--- src/rtl/ucode_loader_if.sv ---
// rtl/ucode_loader_if.sv - host byte-stream handshake into the microcode loader
interface ucode_loader_if;
  logic       in_valid;
  logic [7:0] in_data;
  logic       in_ready;

  modport master (output in_valid, output in_data, input in_ready);
  modport slave  (input in_valid, input in_data, output in_ready);
endinterface

--- src/rtl/ucode_loader.sv ---
// rtl/ucode_loader.sv - framed byte-stream writer for the sequencer program RAM
module ucode_loader #(
  parameter int ADDR_W = 10,
  parameter int DEPTH  = 1024
) (
  input  logic              clk,
  input  logic              reset,
  ucode_loader_if.slave     host,
  output logic              prog_we,
  output logic [ADDR_W-1:0] prog_addr,
  output logic [31:0]       prog_d,
  output logic              core_reset,
  input  logic              core_done,
  output logic              run_done,
  output logic              error
);

  typedef enum logic [2:0] {LEN0, LEN1, DATA, CSUM, RUN, ERR} state_t;

  localparam logic [16:0] DEPTH_L = 17'(DEPTH);

  state_t          state, state_nxt;
  logic [7:0]      len_lo;
  logic [15:0]     last_idx;
  logic [ADDR_W:0] word_idx;
  logic [1:0]      byte_cnt;
  logic [23:0]     shreg;
  logic [7:0]      csum;

  logic        accept;
  logic [15:0] n_len;
  logic        len_bad;
  logic        word_last;
  logic [31:0] word_full;

  assign accept    = host.in_valid && host.in_ready;
  assign n_len     = {host.in_data, len_lo};
  assign len_bad   = (n_len == 16'd0) || ({1'b0, n_len} > DEPTH_L);
  assign word_last = (16'(word_idx) == last_idx);
  // Bytes arrive LSB first, so the final byte lands on top of the three held ones.
  assign word_full = {host.in_data, shreg};

  always_ff @(posedge clk) begin
    if (reset) state <= LEN0;
    else       state <= state_nxt;
  end

  always_comb begin
    state_nxt = state;
    case (state)
      LEN0: if (accept) state_nxt = LEN1;
      LEN1: if (accept) state_nxt = len_bad ? ERR : DATA;
      DATA: if (accept && byte_cnt == 2'd3 && word_last)
              state_nxt = (host.in_data[7:2] != 6'd0) ? ERR : CSUM;
      CSUM: if (accept) state_nxt = (host.in_data == csum) ? RUN : ERR;
      RUN:  if (core_done) state_nxt = LEN0;
      ERR:  state_nxt = ERR;
      default: state_nxt = LEN0;
    endcase
  end

  always_comb begin
    host.in_ready = 1'b1;
    core_reset    = 1'b1;
    error         = 1'b0;
    case (state)
      RUN: begin
        host.in_ready = 1'b0;
        core_reset    = 1'b0;
      end
      ERR: begin
        host.in_ready = 1'b0;
        error         = 1'b1;
      end
      default: ;
    endcase
  end

  always_ff @(posedge clk) begin
    if (reset) begin
      prog_we   <= 1'b0;
      prog_addr <= '0;
      prog_d    <= '0;
      run_done  <= 1'b0;
      len_lo    <= '0;
      last_idx  <= '0;
      word_idx  <= '0;
      byte_cnt  <= '0;
      shreg     <= '0;
      csum      <= '0;
    end else begin
      prog_we  <= 1'b0;
      run_done <= (state == RUN) && core_done;
      case (state)
        LEN0: if (accept) len_lo <= host.in_data;
        LEN1: if (accept) begin
          last_idx <= n_len - 16'd1;
          word_idx <= '0;
          byte_cnt <= '0;
          csum     <= '0;
        end
        DATA: if (accept) begin
          csum     <= csum ^ host.in_data;
          shreg    <= {host.in_data, shreg[23:8]};
          byte_cnt <= byte_cnt + 2'd1;
          if (byte_cnt == 2'd3) begin
            prog_we   <= 1'b1;
            prog_addr <= word_idx[ADDR_W-1:0];
            prog_d    <= word_full;
            word_idx  <= word_idx + 1'b1;
          end
        end
        default: ;
      endcase
    end
  end

endmodule

--- src/flat_wrapper.sv ---
// flat-port wrapper written by rule: the top's interface ports become plain ports
module ucode_loader_flat 
#(
  parameter int ADDR_W = 10,
  parameter int DEPTH  = 1024
)
  (clk, reset, prog_we, prog_addr, prog_d, core_reset, core_done, run_done, error, host_in_valid, host_in_data, host_in_ready);
  ucode_loader_if host_i ();
  input  logic clk;
  input  logic reset;
  output logic prog_we;
  output logic [ADDR_W-1:0] prog_addr;
  output logic [31:0] prog_d;
  output logic core_reset;
  input  logic core_done;
  output logic run_done;
  output logic error;
  input wire logic [$bits(host_i.in_valid)-1:0] host_in_valid;
  input wire logic [$bits(host_i.in_data)-1:0] host_in_data;
  output wire logic [$bits(host_i.in_ready)-1:0] host_in_ready;
  assign host_i.in_valid = host_in_valid;
  assign host_i.in_data = host_in_data;
  assign host_in_ready = host_i.in_ready;
  ucode_loader #(.ADDR_W(ADDR_W), .DEPTH(DEPTH)) u_core (.clk(clk), .reset(reset), .host(host_i), .prog_we(prog_we), .prog_addr(prog_addr), .prog_d(prog_d), .core_reset(core_reset), .core_done(core_done), .run_done(run_done), .error(error));
endmodule
--- config.mk ---
export PLATFORM = asap7
export DESIGN_NAME = ucode_loader_flat
export DESIGN_NICKNAME = d
export VERILOG_FILES = /design/src/rtl/ucode_loader_if.sv /design/src/rtl/ucode_loader.sv /design/src/flat_wrapper.sv
export SDC_FILE = /design/constraint.sdc
export NUM_CORES = 1
export LEC_CHECK = 0
export BUFFER_PORTS_ARGS = -buffer_cell BUFx2_ASAP7_75t_R
export CORE_AREA = 2 2 13.7 13.9
export CORNER = TC
export CTS_CLUSTER_SIZE = 24
export DETAILED_ROUTE_END_ITERATION = 10
export DIE_AREA = 0 0 15.7 15.9
export PLACE_DENSITY = 0.87
export SETUP_SLACK_MARGIN = 50.0
export SLEW_MARGIN = 20
export SYNTH_ARGS = -nofsm -noshare
export SYNTH_HDL_FRONTEND = slang
export SYNTH_SLANG_ARGS = --single-unit
--- constraint.sdc ---
# times in ps, capacitances in fF
create_clock -name clk -period 370 [get_ports clk]
set_clock_uncertainty 15 [all_clocks]
set_input_delay 74 -clock clk [delete_from_list [all_inputs] [get_ports clk]]
set_output_delay 74 -clock clk [all_outputs]
set_load 0.5 [all_outputs]
# After elaboration in Yosys (flattened, before gate mapping)
# Index checks and enable logic that the tools add are counted.
[op_classes] n_reduce_logical=18 div_mod_pow=0 n_lt_le_gt_ge=1 shifts=0 bitwise_logic=3 eq_ne=15 mul=0 muxes=23 add_sub_neg=3
[ops] cell="two-way mux 11 bit" n=3
[ops] cell="case mux 11 bit (2 select lines)" n=1
[ops] cell="two-way mux 3 bit" n=7
[ops] cell="case mux 3 bit (6 select lines)" n=1
[ops] cell="equality test 11 x 16 -> 1 bit" n=1
[ops] cell="> comparator 16 x 11 -> 1 bit (second input constant)" n=1
[ops] cell="logical NOT 16 bit" n=1
[ops] cell="two-way mux 8 bit" n=2
[ops] cell="case mux 8 bit (2 select lines)" n=1
[ops] cell="subtractor 16 x 1 -> 16 bit (second input constant)" n=1
[ops] cell="!= test 2 x 1 -> 1 bit (second input constant)" n=6
[ops] cell="adder 11 x 1 -> 11 bit (second input constant)" n=1
[ops] cell="equality test 8 bit" n=1
[ops] cell="XOR 8 bit" n=1
[ops] cell="equality test 3 x 2 -> 1 bit (second input constant)" n=2
[ops] cell="equality test 3 bit (second input constant)" n=2
[ops] cell="AND reduction 2 bit" n=3
[ops] cell="AND reduction 3 bit" n=2
[ops] cell="nonzero test 6 bit" n=1
[ops] cell="two-way mux 1 bit" n=5
[ops] cell="AND reduction 5 bit" n=1
[ops] cell="logical AND 1 bit" n=4
[ops] cell="two-way mux 2 bit" n=2
[ops] cell="case mux 2 bit (2 select lines)" n=1
[ops] cell="11 further kinds" n=12
[word_totals] n_memories=0 register_bits=116 rom_bits=0 latchBits=0 ramBits=0 inputBits=12

# Longest topological paths before layout
# Gate-level depths: netlist of the first run.
[logic_depth] word_depth=8 mapped_depth=7 mapped_depth_nobuf=5

# Worst setup path after synthesis of the first run
# No wires, ideal clock.
[synth_path] path_kind="register -> register" start="register u_core.len_lo[0]" end="register u_core.last_idx[15]" setup_time_ps=20.9 arrival_ps=241.9 slack_ps=92.2 path_buffers=1 stages_incl_launch_ff=7 period_less_slack_ps=277.8 path_cell_list="DFFHQNx1 -> AND4x1 -> BUFx6f -> AND5x1 -> AND2x2 -> XNOR2x2 -> AOI21x1"
[synth_between] elab_chain_cells=1
[synth_rtl] item="start: declaration" line="ucode_loader.sv:23" rtl="logic [7:0] len_lo;"
[synth_rtl] item="start signal: assignment" line="ucode_loader.sv:95" rtl="LEN0: if (accept) len_lo <= host.in_data;"
[synth_rtl] item="subtractor 16 x 1 -> 16 bit" line="ucode_loader.sv:97" rtl="last_idx <= n_len - 16'd1;"
[synth_rtl] item="end signal: assignment" line="ucode_loader.sv:97"
[synth_rtl] item="end: declaration" line="ucode_loader.sv:24" rtl="logic [15:0] last_idx;"
# No other way between the ends.
# A chain may end at the register's enable or synchronous reset.

# Final worst setup path of the first run
[layout_path] start="register u_core.state[2]" end="output error"
[layout_between] elab_chain_cells=2
[layout_rtl] item="start: declaration" line="ucode_loader.sv:22" rtl="state_t state, state_nxt;"
[layout_rtl] item="start signal: assignment" line="ucode_loader.sv:45" rtl="else state <= state_nxt;"
[layout_rtl] item="equality test 3 bit" line="ucode_loader.sv:66" rtl="case (state)"
[layout_rtl] item="two-way mux 1 bit" line="ucode_loader.sv:66"
[layout_rtl] item="end: declaration" line="flat_wrapper.sv:17" rtl="output logic error;"
# No other way between the ends.

==> metrics.txt, run 1 <==
Yosys reg bits=116; commonest cells after routing, fill and taps aside=DFFHQNx1, OA211x2, NAND2x1; part of the Yosys area used for sequential elements=43.0%; Internal Dissipation=828 µW; portion of total power attributed to the clock network=36.8%; all-layer global routing usage=7.20%; Tightest Pin Transition=98.4 ps; I/O Buffers=58; Final Routed Wirelength=1460 µm; leakage power=88.4 nW; Max IR drop VDD=4200 µV; worst-path fanout max=7; Arrival @ worst endpoint=239 ps; Area Overhead vs Synth=13.6%; router iterations before antenna repair=4; worst skew pair latency=83 ps; first-pass GRT wire length=2330 µm; total congestion overflow=0; DR DRC count=0; async set-reset flop share out of synthesis=0%; Primary FF master, synth=DFFHQNx1; worst-case clock buffer depth=2; instance count along the most critical hold path=2; number of unique standard cell types used by synthesis=36; cell depth of the worst flop-to-flop path=8; run status=complete, no violations; CTS tree=built; share of post-route cells with drive strength above 1=42.9%; data required time at the worst endpoint=281 ps; fill count=617; synthesized area divided by synthesized cell count=0.134 µm²; quantity of hold-fixing buffers added after cts=0; count of pins over their slew limit=0; area of the multi-input gates=38.2 µm²; floorplan row count=43; CTS clk-pin slew, worst paths=13 ps; clock root cell=BUFx4; total via count after detailed routing=5242; y dimension of the die=15.9 µm; crit share post-route=88.5%; most common cell after layout, fill and taps aside=DFFHQNx1; total power per unit cell area=12600 nW/µm²; Net Count, Synth=598; area of the core region=135 µm²; kind of start point of the critical path=flop; Total Die Area=250 µm²; count of mapped cells out of synthesis=586; fraction of the core area covered by cells at the end of the flow=66.2%; Final Wtd Congestion=0.578; final-report hold violation count=0; proportion of power drawn by combinational gates=22.2%; Worst setup EP type=primary output; pin count of the biggest net entering global routing=40; min Tclk post-route=328 ps; fmax=3050 MHz; initial core utilization=58.3%; WS Path Type=flop to primary output; Register Area=33.9 µm²; post-detailed-route wirelength per cell=1.98 µm; total I/O pin count=59; die outline width=15.7 µm; sequential power share=41.0%; vias in the first global route=4742; violation count after the first detailed-routing iteration=189; clock sink count=116; worst hold path type=primary input to flop; Via-to-Cell Ratio=7.11; relative slew slack=69.3%; dpl hpwl=1060 µm; number of nets in the finished design=651; Synth Cell Area=78.6 µm²; Routed Antenna Nets=0; Net Sw Power=300 µW; final-report setup violation count=0; total CTS buffers=17; count of H-tree levels built during CTS=4; total negative slack for setup checks=0 ps; number of inserted diodes=0; switching power as a share of total power=26.6%; RSZ-0062 raised after global routing=yes; number of warnings reported in the yosys synthesis log=1; max-cap violations=0
## metal layers
| layer | vias up | wire (µm) | GRT usage, % |
|---|---|---|---|
| M7 | - | 0 | 0 |
| M4 | 47 | 133 | 2.37 |
| M5 | 0 | 52 | 2.78 |
| M2 | 2815 | 565 | 16.0 |
| M6 | 0 | 0 | 0 |
| M3 | 301 | 704 | 13.9 |
| M1 | 2079 | - | - |
## flip-flops by register name, summed over array words and instances, names as in the netlist
signal            flops
u_core.prog_we        1
u_core.prog_d        32
u_core.word_idx      11
u_core.prog_addr     10
u_core.last_idx      16
u_core.len_lo         8
u_core.byte_cnt       2
u_core.csum           8
u_core.state          3
u_core.run_done       1
u_core.shreg         24
## timing repair
| action | 4_1_cts | 5_1_grt |
|---|---|---|
| pin swaps | 0 | 2 |
| setup buffers | 3 | 5 |
| resized for setup | 3 | 5 |
| endpoints found under the setup margin | 2 | 2 |
| gates cloned | 0 | 0 |
## Yosys cell counts, drive strengths merged (3+ instances only)
library cell  number  share of area, %
DFFHQN           116                43
OA21              16               2.1
XOR2               8               1.6
OR4                4              0.54
INV               80               4.5
OR3               10               1.1
NAND2             81               9.2
AND3              21               2.4
NOR3               3              0.61
BUF               40               4.0
OA211             89                13
OAI21              5              0.74
AND5               3              0.67
XNOR2             24               4.9
OR2               12               1.3
NOR2              11               1.2
AO21              11               1.2
AND2              13               1.4
AND4              10               1.3
AOI21             19               2.8
## stage by stage
stage | total power [mW] | instance area, µm² | hold WS, ps | setup WS [ps] | instances
5_1_grt | 1.16 | 89.3 | 0.216 | 35.5 | 737
6_report | 1.13 | 89.3 | 6.11 | 42.5 | 737
3_3_place_gp | 0.699 | 83.2 | 45.8 | 67.1 | 698
2_1_floorplan | 0.684 | 78.6 | 43.6 | 92.2 | 586
3_5_place_dp | 0.704 | 83.2 | 47.0 | 56.0 | 698
4_1_cts | 1.12 | 88.7 | 2.01 | 34.2 | 732
## cell type report
type / count / share of cell area [%]
clock buffers: 30 / 5.68
clock inverters: 1 / 0.0816
inverters: 80 / 3.98
multi-input cells: 350 / 42.7
flip-flops and latches: 116 / 37.9
well taps: 86 / 2.81
repair buffers: 74 / 6.79
## path summary, 6_finish.rpt
check,slack [ps],to,startpoint
worst max-delay path,42,error,u_core.state[2]$_SDFFE_PP0P_
worst min-delay path,6,u_core.run_done$_SDFF_PP0_,core_done
worst min register to register,48,u_core.last_idx[10]$_SDFFE_PP0P_,u_core.last_idx[10]$_SDFFE_PP0P_
worst max register to register,52,u_core.csum[0]$_SDFFE_PP0P_,u_core.state[2]$_SDFFE_PP0P_
## cell families after synthesis
logic type | count (synthesis) | synth area share, %
AOI/OAI and AO/OA | 148 | 21.9
xor gates and xnor gates | 32 | 6.53
DFF | 116 | 43.0
buffers and inverters | 120 | 8.42
and+or+nand+nor | 170 | 20.1
## critical path: stages (launching register included)
cell,delay [ps]
DFFHQNx1,57
BUFx6f,26
OR3x1,38
INVx1,15
BUFx3,18
## power groups by stage
stage | sequential, mW | clock, mW | combinational (mW)
after global placement | 0.475 | 0 | 0.224
final | 0.463 | 0.416 | 0.250
after detailed placement | 0.476 | 0 | 0.228
after CTS | 0.462 | 0.418 | 0.239
after floorplan | 0.469 | 0 | 0.215
after global routing | 0.465 | 0.431 | 0.260
Power figures use the tool's default switching activity.
==> run 2, diff against run 1 <==
--- a/config.mk
+++ b/config.mk
@@ -6,12 +6,13 @@
 export NUM_CORES = 1
 export LEC_CHECK = 0
 export BUFFER_PORTS_ARGS = -buffer_cell BUFx2_ASAP7_75t_R
-export CORE_AREA = 2 2 13.7 13.9
+export CORE_AREA = 2 2 14.1 14.3
 export CORNER = TC
+export CTS_BUF_LIST = BUFx8_ASAP7_75t_R
 export CTS_CLUSTER_SIZE = 24
 export DETAILED_ROUTE_END_ITERATION = 10
-export DIE_AREA = 0 0 15.7 15.9
-export PLACE_DENSITY = 0.87
+export DIE_AREA = 0 0 16.1 16.3
+export PLACE_DENSITY = 0.83
 export SETUP_SLACK_MARGIN = 50.0
 export SLEW_MARGIN = 20
 export SYNTH_ARGS = -nofsm -noshare
==> run 2 against run 1 <==
  * Count of clock-buffer cells in the layout fell by 11
  * Highest routed layer unchanged
  * Global-route usage decreased by 0.33 points
  * Via count grew 0.52%
  * Non-clock buffer count down 2
  * Critical endpoint unchanged
  * Critical path depth stayed put
==> metrics.txt, run 2 (synthesis gave the netlist of run 1 again) <==
count of H-tree levels built during CTS=4 (unchanged); beginning of the worst hold path=core_done (unchanged); hold_ws=23.4 ps (was 6.11 ps); worst-path fanout max=11 (was 7); CTS tree=built (unchanged); Max IR drop VDD=3140 µV (was 4200 µV); min Tclk post-route=310 ps (was 328 ps); Final Routed Wirelength=1450 µm (was 1460 µm); Area Overhead vs Synth=11.7% (was 13.6%); start point of the critical path=u_core.state[2]$_SDFFE_PP0P_ (unchanged); fmax=3220 MHz (was 3050 MHz); post-route total power=1.03 mW (was 1.13 mW); quantity of hold-fixing buffers added after cts=0 (unchanged); I/O Buffers=58 (unchanged); total I/O pin count=59 (unchanged); largest reg by FF count=u_core.prog_d (unchanged); fraction of the core area covered by cells at the end of the flow=61.4% (was 66.2%); fill count=716 (was 617); Reg-to-Reg Start=u_core.state[0]$_SDFFE_PP0P_ (was u_core.state[2]$_SDFFE_PP0P_); vias in the first global route=4828 (was 4742); Tightest Pin Transition=118 ps (was 98.4 ps); final worst-path setup slack=59.6 ps (was 42.5 ps); dpl ws=40.4 ps (was 56.0 ps); Worst setup EP type=primary output (unchanged); total congestion overflow=0 (unchanged); router iterations before antenna repair=4 (unchanged); registers with the highest flip-flop counts=u_core.prog_d x32, u_core.shreg x24, u_core.last_idx x16 (unchanged); Arrival @ worst endpoint=221 ps (was 239 ps); number of nets in the finished design=649 (was 651); commonest cells after routing, fill and taps aside=DFFHQNx1, OA211x2, INVx1 (was DFFHQNx1, OA211x2, NAND2x1); worst-case clock buffer depth=2 (unchanged); Routed Antenna Nets=0 (unchanged); final-report setup violation count=0 (unchanged); RSZ-0062 raised after global routing=no (was yes); share of post-route cells with drive strength above 1=42.4% (was 42.9%); number of inserted diodes=0 (unchanged); DR DRC count=0 (unchanged); total via count after detailed routing=5269 (was 5242); WS Path Type=flop to primary output (unchanged); dpl hpwl=1050 µm (was 1060 µm); kind of start point of the critical path=flop (unchanged); clock sink count=116 (unchanged); pin count of the biggest net entering global routing=58 (was 40); floorplan row count=44 (was 43); max-cap violations=0 (unchanged); data required time at the worst endpoint=281 ps (about the same); crit share post-route=83.9% (was 88.5%); all-layer global routing usage=6.87% (was 7.20%); run status=complete, no violations (unchanged); total CTS buffers=17 (unchanged); count of pins over their slew limit=0 (unchanged); area of the core region=143 µm² (was 135 µm²); post-detailed-route wirelength per cell=1.97 µm (was 1.98 µm); total negative slack for setup checks=0 ps (unchanged); die outline width=16.1 µm (was 15.7 µm); final-report hold violation count=0 (unchanged); leakage power=85.3 nW (was 88.4 nW); flip-flop count of the largest register after layout=32 (unchanged); most common cell after layout, fill and taps aside=DFFHQNx1 (unchanged); Via-to-Cell Ratio=7.15 (was 7.11); initial core utilization=54.9% (was 58.3%); y dimension of the die=16.3 µm (was 15.9 µm); Final Wtd Congestion=0.541 (was 0.578); relative slew slack=63.1% (was 69.3%); first-pass GRT wire length=2360 µm (was 2330 µm); worst skew pair latency=64 ps (was 83 ps); worst hold path type=primary input to flop (unchanged); Total Die Area=262 µm² (was 250 µm²); violation count after the first detailed-routing iteration=113 (was 189); clock root cell=BUFx8 (was BUFx4); CTS clk-pin slew, worst paths=15 ps (was 13 ps); total power per unit cell area=11700 nW/µm² (was 12600 nW/µm²)
run 2: where the power goes:
group          leakage (nW)  total (mW)  switching (mW)  internal, mW
Combinational          54.3       0.239           0.120         0.119
Sequential             25.6       0.462          0.0315         0.431
Clock                  5.30       0.328           0.145         0.182
Total                  85.3        1.03           0.297         0.732
run 2: cell type report:
cell class	count	area (µm²)	area share, %
clock inverters	12	0.787	0.897
repair buffers	72	5.57	6.34
multi-input cells	350	38.2	43.5
flip-flops and latches	116	33.9	38.6
inverters	80	3.54	4.04
well taps	88	2.57	2.92
clock buffers	19	3.32	3.79
run 2: critical path, stage by stage, from the launching register on:
cell,delay [ps]
DFFHQNx1,57
BUFx6f,28
OR3x1,40
INVx1,13
BUFx2,19
run 2: path summary, 6_finish.rpt:
path,cells after the start,slack (ps),endpoint
worst max register to register,5,61,u_core.last_idx[7]$_SDFFE_PP0P_
worst min register to register,1,46,u_core.last_idx[10]$_SDFFE_PP0P_
worst max-delay path,4,60,error
worst min-delay path,2,23,u_core.run_done$_SDFF_PP0_
run 2: through the flow:
stage | std cells | area (µm²)
detailed placement | 702 | 83.2
global route | 737 | 87.8
CTS | 734 | 87.5
floorplan | 586 | 78.6
finish | 737 | 87.8
global placement | 702 | 83.2
run 2: metal layers:
layer / global-route usage, % / wire (µm) / part of all wire (%) / vias to the layer above
M7: 0 / 0 / 0 / -
M6: 0 / 0 / 0 / 0
M4: 2.79 / 133 / 9.2 / 42
M3: 13.0 / 694 / 48 / 297
M1: - / - / - / 2075
M2: 15.4 / 578 / 40 / 2855
M5: 2.26 / 47 / 3.2 / 0
run 2: what timing repair did:
action,CTS,global route
resized for setup,3,2
endpoints found under the setup margin,3,2
setup buffers,1,3
==> run 3, diff against run 2 <==
--- a/config.mk
+++ b/config.mk
@@ -12,7 +12,7 @@
 export CTS_CLUSTER_SIZE = 24
 export DETAILED_ROUTE_END_ITERATION = 10
 export DIE_AREA = 0 0 16.1 16.3
-export PLACE_DENSITY = 0.83
+export PLACE_DENSITY = 0.85
 export SETUP_SLACK_MARGIN = 50.0
 export SLEW_MARGIN = 20
 export SYNTH_ARGS = -nofsm -noshare
==> constraint.sdc (replaced) <==
# times in ps, capacitances in fF
create_clock -name clk -period 270 [get_ports clk]
set_clock_uncertainty 15 [all_clocks]
set_input_delay 54 -clock clk [delete_from_list [all_inputs] [get_ports clk]]
set_output_delay 54 -clock clk [all_outputs]
set_load 0.5 [all_outputs]
==> run 3 against run 2 <==
  * The flow now finishes with violations (negative setup slack)
  * Count of clock-buffer cells in the layout grew 2
  * Total power increased by 55%
  * Clock power up 45%
  * Critical path type is now flop to flop
  * Largest power group unchanged
==> metrics.txt, run 3 (synthesis gave the netlist of run 1 again) <==
die outline width=16.1 µm (unchanged); commonest cells after routing, fill and taps aside=DFFHQNx1, BUFx3, OA211x2 (was DFFHQNx1, OA211x2, INVx1); all-layer global routing usage=8.57% (was 6.87%); worst hold path endpoint=u_core.run_done$_SDFF_PP0_ (unchanged); run status=finished with violations (was complete, no violations); worst-case clock buffer depth=2 (unchanged); post-route total power=1.60 mW (was 1.03 mW); data required time at the worst endpoint=306 ps (was 281 ps); dpl hpwl=1110 µm (was 1050 µm); final worst-path setup slack=-17.9 ps (was 59.6 ps); quantity of hold-fixing buffers added after cts=0 (unchanged); leakage power=116 nW (was 85.3 nW); violation count after the first detailed-routing iteration=87 (was 113); Arrival @ worst endpoint=324 ps (was 221 ps); reg-to-reg endpoint=u_core.word_idx[10]$_SDFFE_PP0P_ (was u_core.last_idx[7]$_SDFFE_PP0P_); violations in the final reports=negative setup slack; clock sink count=116 (unchanged); number of inserted diodes=0 (unchanged); area of the core region=143 µm² (unchanged); Critical-path top delay cell=DFFHQNx1 (unchanged); Routed Antenna Nets=0 (unchanged); WS Path Type=flop to flop (was flop to primary output); total CTS buffers=17 (unchanged); registers with the highest flip-flop counts=u_core.prog_d x32, u_core.shreg x24, u_core.last_idx x16 (unchanged); beginning of the worst hold path=core_done (unchanged); Worst setup EP type=flop (was primary output); cell chain of the critical path=BUFx6f, BUFx6f, BUFx12f, BUFx12f, AND3x4, OAI21x1, OR3x1, AND3x2 (was BUFx6f, OR3x1, INVx1, BUFx2); number of nets in the finished design=751 (was 649); floorplan row count=44 (unchanged); non-filler instance count after layout=840 (was 737); initial core utilization=54.9% (unchanged); fmax=3470 MHz; first-pass GRT wire length=2880 µm (was 2360 µm); Reg-to-Reg Start=u_core.state[0]$_SDFFE_PP0P_ (unchanged); min Tclk post-route=288 ps; I/O Buffers=58 (unchanged); dpl ws=1.41 ps (was 40.4 ps); number of placed instances, taps included=739 (was 702); instance count along the most critical hold path=2 (unchanged); total congestion overflow=0 (unchanged); total power per unit cell area=15500 nW/µm² (was 11700 nW/µm²); CTS tree=built (unchanged); worst-path fanout max=8 (was 11); Final Wtd Congestion=0.544 (was 0.541); Total Die Area=262 µm² (unchanged); worst hold path type=primary input to flop (unchanged); max-cap violations=0 (unchanged); Max IR drop VDD=4310 µV (was 3140 µV); DR DRC count=0 (unchanged); R2R Setup Slk=-18 ps (was 61 ps); router iterations before antenna repair=3 (was 4); cell depth of the worst flop-to-flop path=8 (was 5); clock root cell=BUFx8 (unchanged); final-report setup violation count=79 (was 0); y dimension of the die=16.3 µm (unchanged); worst skew pair latency=65 ps (was 64 ps); total I/O pin count=59 (unchanged); RSZ-0062 raised after global routing=yes (was no); kind of start point of the critical path=flop (unchanged); final-report hold violation count=0 (unchanged); relative slew slack=68.4% (was 63.1%); count of H-tree levels built during CTS=4 (unchanged); total via count after detailed routing=6157 (was 5269); Tightest Pin Transition=101 ps (was 118 ps); Via-to-Cell Ratio=7.33 (was 7.15); flip-flop count of the largest register after layout=32 (unchanged); hold_ws=2.89 ps (was 23.4 ps); delay of the slowest critical-path stage=59 ps (was 57 ps); most common cell after layout, fill and taps aside=DFFHQNx1 (unchanged); largest reg by FF count=u_core.prog_d (unchanged); post-detailed-route wirelength per cell=2.29 µm (was 1.97 µm); Final Routed Wirelength=1930 µm (was 1450 µm); share of post-route cells with drive strength above 1=54.9% (was 42.4%); pin count of the biggest net entering global routing=31 (was 58); vias in the first global route=5581 (was 4828); CTS clk-pin slew, worst paths=14 ps (was 15 ps); crit share post-route=107%; Area Overhead vs Synth=31.1% (was 11.7%); start point of the critical path=u_core.state[0]$_SDFFE_PP0P_ (was u_core.state[2]$_SDFFE_PP0P_); count of pins over their slew limit=0 (unchanged)
==> run 3: cell types whose count changed in the layout (fill, tap and decap cells not counted), moves of 26 or more <==
cell     delta
BUFx2      -26
BUFx3      +88
BUFx6f     +31
NAND2x1    -26
NAND2x2    +28
==> run 3: per-layer routing <==
metal | global-route usage (%) | vias to the layer above | wire length, µm
M4 | 3.40 | 55 | 248
M7 | 0 | - | 0
M5 | 2.78 | 2 | 63
M1 | - | 2286 | -
M2 | 18.2 | 3289 | 664
M3 | 17.3 | 525 | 949
M6 | 0 | 0 | 1
==> run 3: critical path: cells and delay by family, from the launching register on <==
kind	cells	cell delay, ps
AND/OR/NAND/NOR	3	85
buffers and inverters	4	76
flip-flops	1	59
AO/OA/AOI/OAI	1	39
==> run 3: worst max-delay path by stage <==
stage	end	slack, ps	cells after the start
2_1_floorplan	u_core.word_idx[10]$_SDFFE_PP0P_	1	5
3_3_place_gp	u_core.byte_cnt[0]$_SDFFE_PP0P_	6	6
3_5_place_dp	u_core.csum[4]$_SDFFE_PP0P_	1	6
4_1_cts	error	-10	4
5_1_grt	u_core.word_idx[8]$_SDFFE_PP0P_	-23	8
6_report	u_core.word_idx[10]$_SDFFE_PP0P_	-18	8
==> run 3: repair_timing <==
action                                  CTS  global route
setup buffers                            33            19
endpoints found under the setup margin  118           149
pin swaps                                48            27
resized for setup                        75            40
gates cloned                             16             1
==> run 3: cell type report <==
class / count / area, µm²
clock buffer: 21 / 3.67
clock inverter: 11 / 0.714
fill: 526 / 40.0
inverter: 80 / 3.59
multi-input combinational: 353 / 41.2
sequential: 116 / 33.8
tap: 88 / 2.57
timing repair buffer: 171 / 17.4
==> run 3: power by group <==
| group | total (mW) | internal [mW] | switching [mW] |
|---|---|---|---|
| registers | 0.626 | 0.589 | 0.0367 |
| clock network | 0.477 | 0.274 | 0.203 |
| logic | 0.496 | 0.270 | 0.226 |
==> run 3: through the flow <==
step	util, %	setup TNS [ps]	instance area, µm²
2_1_floorplan	-	0	81.1
4_1_cts	70.0	-134	100
5_1_grt	72.0	-1077	103
6_report	72.0	-579	103
3_3_place_gp	61.6	0	88.2
3_5_place_dp	61.6	0	88.2
